**src/rtl/rat_pkg.sv**
```systemverilog
// rtl/rat_pkg.sv - shared op encoding and width helpers for the register alias table
package rat_pkg;

  typedef enum logic [1:0] {
    OP_NOP      = 2'd0,
    OP_SWAP     = 2'd1,
    OP_ROTATE   = 2'd2,
    OP_IDENTITY = 2'd3
  } rat_op_e;

  localparam int DEFAULT_NUM_REGS   = 4;
  localparam int DEFAULT_CKPT_DEPTH = 2;

  function automatic int cnt_w(input int depth);
    return $clog2(depth + 1);
  endfunction

  function automatic int ptr_w(input int depth);
    return (depth > 1) ? $clog2(depth) : 1;
  endfunction

endpackage

```
**src/rtl/rat_ckpt_stack.sv**
```systemverilog
// rtl/rat_ckpt_stack.sv - LIFO of map snapshots with overflow/underflow flags
module rat_ckpt_stack
  import rat_pkg::*;
#(
  parameter int WIDTH = 8,
  parameter int DEPTH = DEFAULT_CKPT_DEPTH
) (
  input  logic                      clk,
  input  logic                      reset,
  input  logic                      push,
  input  logic                      pop,
  input  logic [WIDTH-1:0]          din,
  output logic [WIDTH-1:0]          dout,
  output logic                      pop_ok,
  output logic [cnt_w(DEPTH)-1:0]   count,
  output logic                      full,
  output logic                      empty,
  output logic                      err_ovf,
  output logic                      err_unf
);

  localparam int CW = cnt_w(DEPTH);
  localparam int AW = ptr_w(DEPTH);

  logic [WIDTH-1:0] mem [DEPTH];
  logic             push_ok;
  logic [CW-1:0]    count_m1;
  logic [AW-1:0]    wr_ptr;
  logic [AW-1:0]    rd_ptr;

  assign full     = (count == CW'(DEPTH));
  assign empty    = (count == '0);
  // Simultaneous push and pop is treated as a protocol error: neither is honoured.
  assign push_ok  = push & ~pop & ~full;
  assign pop_ok   = pop & ~push & ~empty;
  assign count_m1 = count - CW'(1);
  assign wr_ptr   = AW'(count);
  assign rd_ptr   = AW'(count_m1);
  assign dout     = mem[rd_ptr];

  always_ff @(posedge clk) begin
    if (reset && push_ok) mem[wr_ptr] <= din;
  end

  always_ff @(posedge clk) begin
    if (!reset) begin
      count   <= '0;
      err_ovf <= 1'b0;
      err_unf <= 1'b0;
    end else begin
      if (push_ok)     count <= count + CW'(1);
      else if (pop_ok) count <= count_m1;
      err_ovf <= err_ovf | (push & ~pop & full);
      err_unf <= err_unf | (pop & ~push & empty) | (push & pop);
    end
  end

endmodule

```
**src/rtl/register_alias_table.sv**
```systemverilog
// rtl/register_alias_table.sv - architectural-to-physical register permutation with checkpoint stack
module register_alias_table
  import rat_pkg::*;
#(
  parameter int NUM_REGS   = DEFAULT_NUM_REGS,
  parameter int IDX_W      = $clog2(NUM_REGS),
  parameter int NUM_RD     = 2,
  parameter int CKPT_DEPTH = DEFAULT_CKPT_DEPTH
) (
  input  logic                            clk,
  input  logic                            reset,
  input  logic [NUM_RD*IDX_W-1:0]         rd_idx,
  output logic [NUM_RD*IDX_W-1:0]         rd_map,
  input  logic                            op_valid,
  input  logic [1:0]                      op_code,
  input  logic [IDX_W-1:0]                op_a,
  input  logic [IDX_W-1:0]                op_b,
  input  logic                            ckpt_push,
  input  logic                            ckpt_pop,
  output logic [$clog2(CKPT_DEPTH+1)-1:0] ckpt_count,
  output logic                            ckpt_full,
  output logic                            ckpt_empty,
  output logic                            op_drop,
  output logic                            err_ovf,
  output logic                            err_unf
);

  localparam int MAP_W = NUM_REGS * IDX_W;

  logic [NUM_REGS-1:0][IDX_W-1:0] map_q;
  logic [NUM_REGS-1:0][IDX_W-1:0] op_map;
  logic [NUM_REGS-1:0][IDX_W-1:0] map_d;
  logic [MAP_W-1:0]               snap;
  logic                           restore;

  rat_ckpt_stack #(
    .WIDTH (MAP_W),
    .DEPTH (CKPT_DEPTH)
  ) u_stack (
    .clk     (clk),
    .reset   (reset),
    .push    (ckpt_push),
    .pop     (ckpt_pop),
    .din     (map_q),
    .dout    (snap),
    .pop_ok  (restore),
    .count   (ckpt_count),
    .full    (ckpt_full),
    .empty   (ckpt_empty),
    .err_ovf (err_ovf),
    .err_unf (err_unf)
  );

  // Each op is a permutation of a permutation, so the map can never gain a duplicate.
  always_comb begin
    op_map = map_q;
    case (rat_op_e'(op_code))
      OP_SWAP: begin
        op_map[op_a] = map_q[op_b];
        op_map[op_b] = map_q[op_a];
      end
      OP_ROTATE: begin
        for (int i = 0; i < NUM_REGS; i++) op_map[i] = map_q[(i + 1) % NUM_REGS];
      end
      OP_IDENTITY: begin
        for (int i = 0; i < NUM_REGS; i++) op_map[i] = IDX_W'(i);
      end
      default: op_map = map_q;
    endcase
  end

  always_comb begin
    map_d = map_q;
    if (restore)       map_d = snap;
    else if (op_valid) map_d = op_map;
  end

  always_ff @(posedge clk) begin
    if (!reset) begin
      for (int i = 0; i < NUM_REGS; i++) map_q[i] <= IDX_W'(i);
      op_drop <= 1'b0;
    end else begin
      map_q   <= map_d;
      op_drop <= restore & op_valid;
    end
  end

  always_comb begin
    rd_map = '0;
    for (int p = 0; p < NUM_RD; p++)
      rd_map[p*IDX_W +: IDX_W] = map_q[rd_idx[p*IDX_W +: IDX_W]];
  end

endmodule

```
**config.mk**
```make
export PLATFORM = asap7
export DESIGN_NAME = register_alias_table
export DESIGN_NICKNAME = d
export VERILOG_FILES = /design/src/rtl/rat_pkg.sv /design/src/rtl/rat_ckpt_stack.sv /design/src/rtl/register_alias_table.sv
export SDC_FILE = /design/constraint.sdc
export NUM_CORES = 1
export LEC_CHECK = 0
export BUFFER_PORTS_ARGS = -buffer_cell BUFx4_ASAP7_75t_R
export CAP_MARGIN = 30
export CORE_MARGIN = 2.5
export CORE_UTILIZATION = 40
export CORNER = BC
export DETAILED_ROUTE_END_ITERATION = 10
export PLACE_DENSITY = 0.71
export SLEW_MARGIN = 15
export SYNTH_ARGS = -nofsm -noshare
export SYNTH_HDL_FRONTEND = slang
export SYNTH_HIERARCHICAL = 1
export SYNTH_MINIMUM_KEEP_SIZE = 0
export SYNTH_SLANG_ARGS = --single-unit
export TNS_END_PERCENT = 30
```
**constraint.sdc**
```tcl
# times in ps, capacitances in fF
create_clock -name clk -period 290 [get_ports clk]
set_clock_uncertainty 5 [all_clocks]
set_input_delay 58 -clock clk [delete_from_list [all_inputs] [get_ports clk]]
set_output_delay 58 -clock clk [all_outputs]
set_load 1 [all_outputs]
```
==> impl_metrics.ini, run 1 <==
[detailed_routing]
viasPerCell = 6.99
drt_wl_total_um = 641
antenna_left = 0
wl_m2_um = 249
wl_m3_um = 310
route.vias.total = 2389
wl_per_cell_um = 1.87
dr.first_iter.drc_count = 81
route.detailed.drc = 0
m4WireLength_um = 57
first_pass_iters = 4

[clocking]
ctsResizeCount = 0
cts_tree = done
cts_buffer_depth = 2
cts-buffers-inserted = 5
cts_setup_buffers = 0
clock_sinks = 29
clk_pin_slew_ps = 19
clk_latency_ps = 36
postCtsHoldBufs = 0
cts_max_level = 2
clockRootBuffer = BUFx2

[floorplan]
die-area_um2 = 190
start_util = 0.423
num_rows = 31
pin_count = 26
fp.dieW_um = 13.8
die_h_um = 13.8
coreArea_um2 = 73.2

[pwr]
vdd_drop_max_mv = 3.69
p_leak_nw = 21.4
p_total_uw = 451
powerDensity_nw_per_um2 = 13300

[timing]
finalSetupTns_ps = 0
period_minus_slack_ps = 232
drv_slew = 0
rsz0062_at_grt = no
tightest_slew_ps = 102
fin_ws_ps = 58.3
fin_crit_sh = 0.799
finalHoldViolCount = 0
relSlewSlack = 0.680
clock.fmax_ghz = 4.32
setup_violations = 0

[global_route]
grt_remaining_overflow = 0
grt_pass1_vias = 2192
grt_pass1_wl_mm = 1.04
grtUsageTotal = 0.0406
grt_max_degree = 18

[cells_and_area]
area_growth_syn_to_layout_pct = 9.60
diodes = 0
drive_gt1_frac = 0.421
fillers = 399
utilization = 0.464
fin_nets = 295

[synth]
synth_top_cells_by_count = OA21x2, DFFHQNx1, NAND2x1, AO21x1
synth_top_area_frac = 0.273
post-synth-top-area-cell = DFFHQNx1
synthTopCellsByArea = DFFHQNx1, OA21x2, NAND2x1, AO21x1, OA211x2
ys_seq_elements = 29
yosysMostFrequentCell = OA21x2
netlist_area_um2 = 31.0
synth_flop_cell = DFFHQNx1
synth_nets = 278
syn_area_per_cell_um2 = 0.118
ys_seq_area_frac = 0.273
syn_inst = 263
async_reset_ff_frac = 0
yosysUniqueCellTypes = 28
ys_warn_count = 33

[outcome]
status = finished clean

[placed_design]
dp_slack_ps = 50.2
port-buffer-count = 25
gp_congestion = 0.567
dp_hpwl_um = 497

[critical_path]
crit_required_ps = 227
critPathArrivalTime_ps = 169
cp-start-kind = flip-flop
criticalPathCategory = flip-flop to primary output
end_kind = primary output
cp_max_fo = 7

[job]
cap_violations = 0

[min_path]
hold_path_class = input pin to flip-flop
layout by cell type (no fill, tap or decap):
cell       n
AND2x2    16
AND3x1    14
AND4x1     1
AO21x1    24
AO221x1    7
AO221x2    1
AO32x1     2
AO33x2     1
AOI211x1   1
AOI21x1   11
BUFx2      6
BUFx3      2
BUFx4     25
BUFx4f     1
DFFHQNx1  29
INVx1     17
INVx2      9
NAND2x1   28
NAND2x2    2
NOR2x1    16
OA211x2   17
OA21x2    33
OAI21x1    3
OR2x2      3
OR3x1      4
OR4x1      5
XNOR2x2    1
XOR2x2     1
final cells by class:
cell class	instances	area (um^2)	area share
clock buffers	7	0.554	0.0163
inverters	26	1.27	0.0374
multi-input cells	191	19.1	0.564
flip-flops and latches	29	8.46	0.249
well taps	62	1.81	0.0533
repair buffers	27	2.73	0.0803
flip-flops by register name (all words and copies together), names as in the netlist:
name / flops
u_stack/err_ovf: 1
u_stack/count: 2
map_q: 8
u_stack/mem: 16
u_stack/err_unf: 1
op_drop: 1
power by group:
| part | switching [mW] | internal, mW | total (mW) |
|---|---|---|---|
| Combinational | 0.0686 | 0.0877 | 0.156 |
| Sequential | 0.0218 | 0.187 | 0.208 |
| Clock | 0.0500 | 0.0358 | 0.0859 |
| Total | 0.140 | 0.310 | 0.451 |
path summary, 6_finish.rpt:
| path | start | slack [ps] | endpoint | cells past startpoint |
|---|---|---|---|---|
| max | map_q[2] | 58 | rd_map[2] | 4 |
| min | op_valid | 33 | op_drop | 2 |
| max reg2reg | u_stack/count[1] | 76 | map_q[3] | 8 |
| min reg2reg | u_stack/mem[1][6] | 39 | u_stack/mem[1][6] | 2 |
per-stage QoR:
stage	hold WS (ps)	cell area, um^2	cells
after floorplan	37.8	31.0	263
after global placement	38.8	33.4	335
after detailed placement	39.0	33.4	335
after CTS	31.5	33.9	342
after global routing	31.4	33.9	342
final	32.7	33.9	342
layer usage:
metal / track usage / share of wire / vias to the layer above
M1: - / - / 949
M2: 0.0935 / 0.39 / 1260
M3: 0.0787 / 0.48 / 159
M4: 0.0103 / 0.089 / 21
M5: 0.0142 / 0.037 / 0
M6: 0 / 0 / 0
M7: 0 / 0 / -
kinds of logic (layout without fill, tap and decap cells):
group                     count (synthesis)  after routing  share of synthesized area
AOI/OAI and AO/OA                       100            100                      0.349
xor gates and xnor gates                  2              2                     0.0104
DFF                                      29             29                      0.273
buffers and inverters                    43             60                      0.109
and+or+nand+nor                          89             89                      0.258
critical path, stage by stage (launching register included):
cell and delay, ps:
DFFHQNx1 66, NOR2x1 16, AO21x1 18, AO21x1 14, BUFx4 18
(Power assumes the default switching activity.)
==> run 2, diff against run 1 <==
--- a/config.mk
+++ b/config.mk
@@ -5,6 +5,7 @@
 export SDC_FILE = /design/constraint.sdc
 export NUM_CORES = 1
 export LEC_CHECK = 0
+export ABC_AREA = 1
 export BUFFER_PORTS_ARGS = -buffer_cell BUFx4_ASAP7_75t_R
 export CAP_MARGIN = 30
 export CORE_MARGIN = 2.5
==> constraint.sdc (replaced) <==
# times in ps, capacitances in fF
create_clock -name clk -period 215 [get_ports clk]
set_clock_uncertainty 5 [all_clocks]
set_input_delay 43 -clock clk [delete_from_list [all_inputs] [get_ports clk]]
set_output_delay 43 -clock clk [all_outputs]
set_load 1 [all_outputs]
==> run 2 against run 1 <==
Non-clock buffer count increased by 8; die area rose by 4.0%; count of clock-buffer cells in the layout unchanged; first-iteration DRC count fell by 54%; hold slack worse by 16 ps; cell count up 9.6%.
==> impl_metrics.ini, run 2 <==
[outcome]
status = finished clean

[cells_and_area]
multiInputGateArea_um2 = 21.2
fin_nets = 326
drive_gt1_frac = 0.283
final_cell_mix = NAND2x1, OAI21x1, AOI21x1, DFFHQNx1
area_growth_syn_to_layout_pct = 13.9
final_common_cell = NAND2x1
utilization = 0.481
seq_area_um2 = 8.46
regMostFlops = u_stack/mem
diodes = 0
finish.instance_area_um2 = 37.5
largest_register_ffs = 16
fillers = 419
reg.largest.list = u_stack/mem: 16 flops, map_q: 8 flops, u_stack/count: 2 flops

[timing]
period_minus_slack_ps = 209
drv_slew = 0
tightest_slew_ps = 73.8
holdWs_ps = 16.8
finalSetupTns_ps = 0
setup_violations = 0
finalHoldViolCount = 0
rsz0062_at_grt = no
fin_crit_sh = 0.972
relSlewSlack = 0.769
clock.fmax_ghz = 4.79

[synth]
yosysUniqueCellTypes = 26
syn_inst = 278
ys_seq_elements = 29
synthTopCellsByArea = DFFHQNx1, OAI21x1, NAND2x1, AOI21x1, AO21x1
synth_nets = 293
post-synth-top-area-cell = DFFHQNx1
synth_flop_cell = DFFHQNx1
syn_area_per_cell_um2 = 0.118
ys_warn_count = 33
netlist_area_um2 = 32.9
yosysMostFrequentCell = NAND2x1
ys_seq_area_frac = 0.257
async_reset_ff_frac = 0
synth_top_cells_by_count = NAND2x1, OAI21x1, AOI21x1, DFFHQNx1, AO21x1
synth_top_area_frac = 0.257

[floorplan]
fp.dieW_um = 14.1
die-area_um2 = 198
num_rows = 32
die_h_um = 14.1
start_util = 0.423
coreArea_um2 = 77.9
pin_count = 26

[clocking]
clock_sinks = 29
cts_max_level = 2
cts-buffers-inserted = 5
cts_buffer_depth = 2
clk_latency_ps = 36
cts_setup_buffers = 0
clockRootBuffer = BUFx2
cts_tree = done
ctsResizeCount = 0
postCtsHoldBufs = 0
clk_pin_slew_ps = 20

[critical_path]
cp_top_family = flip-flops
cp_slowest_cell = DFFHQNx1
crit_required_ps = 167
cp_cell_sequence = AO21x1 > AO21x1 > NAND2x1 > BUFx4
cp-start-kind = flip-flop
critPathArrivalTime_ps = 161
cp_num_buf_inv = 1
r2r_cells = 6
reg2reg_from = u_stack/count[0]
cp-startpoint = map_q[6]
cp.depth = 4
end_kind = primary output
cp_max_fo = 6
max_stage_delay_ps = 57
criticalPathCategory = flip-flop to primary output
cp-endpoint = rd_map[0]
r2r_end = u_stack/mem[1][3]
cp_common_cell = AO21x1
r2r_slack_ps = 26

[placed_design]
post_dp_cell_area_um2 = 36.9
port-buffer-count = 25
dp_hpwl_um = 539
gp_congestion = 0.573

[detailed_routing]
route.detailed.drc = 0
viasPerCell = 6.31
first_pass_iters = 4
drt_wl_total_um = 656
antenna_left = 0
route.vias.total = 2367
dr.first_iter.drc_count = 37
wl_per_cell_um = 1.75

[job]
cap_violations = 0

[global_route]
grtUsageTotal = 0.0409
grt_pass1_wl_mm = 1.06
grt_remaining_overflow = 0
grt_max_degree = 17
grt_pass1_vias = 2216

[min_path]
hold_path_class = input pin to flip-flop

[pwr]
p_leak_nw = 22.7
powerDensity_nw_per_um2 = 17400
vdd_drop_max_mv = 3.73
-- run 2: cell count changes in the layout (fill, tap and decap cells not counted), moves of 5 or more --
| cell | previous run | this run |
|---|---|---|
| AND2x2 | 16 | 10 |
| AO221x1 | 7 | 0 |
| AOI21x1 | 11 | 30 |
| BUFx3 | 2 | 10 |
| INVx1 | 17 | 23 |
| NAND2x1 | 28 | 41 |
| NAND2x2 | 2 | 8 |
| NOR2x2 | 0 | 5 |
| OA211x2 | 17 | 0 |
| OA21x2 | 33 | 7 |
| OAI21x1 | 3 | 38 |
-- run 2: logic make-up after synthesis --
logic type             synth area share
AOI/OAI and AO/OA                 0.355
and+or+nand+nor                   0.287
buffers and inverters             0.102
DFF                               0.257
-- run 2: power by group --
group          switching (mW)  internal, mW
Combinational           0.129         0.104
Sequential             0.0362         0.267
Clock                  0.0680        0.0483
Total                   0.233         0.420
-- run 2: worst min-delay path by stage --
stage	start	endpoint	slack [ps]	cells past startpoint
global placement	u_stack/mem[1][3]	u_stack/mem[1][3]	29	1
floorplan	u_stack/mem[1][5]	u_stack/mem[1][5]	28	1
CTS	op_valid	op_drop	16	2
detailed placement	u_stack/mem[1][2]	u_stack/mem[1][2]	29	1
finish	op_valid	op_drop	17	2
global route	op_valid	op_drop	15	2
-- run 2: metrics by stage --
stage | setup WS [ps] | power, mW | std cells
floorplan | 5.52 | 0.501 | 278
global placement | 3.95 | 0.544 | 368
detailed placement | 1.76 | 0.546 | 368
CTS | 3.19 | 0.656 | 375
global route | 1.71 | 0.675 | 375
finish | 6.07 | 0.653 | 375
-- run 2: per-layer routing --
layer | GRT usage | vias to the layer above | routed length (um)
M1 | - | 979 | -
M3 | 0.0768 | 129 | 305
M6 | 0 | 0 | 0
M4 | 0.0174 | 17 | 73
M5 | 0.0118 | 0 | 19
M2 | 0.0930 | 1242 | 257
M7 | 0 | - | 0
-- run 2: cell type report --
class / instances / area share
timing repair buffer: 35 / 0.0913
sequential: 29 / 0.225
multi-input combinational: 202 / 0.564
clock buffer: 7 / 0.0148
inverter: 38 / 0.0544
tap: 64 / 0.0497
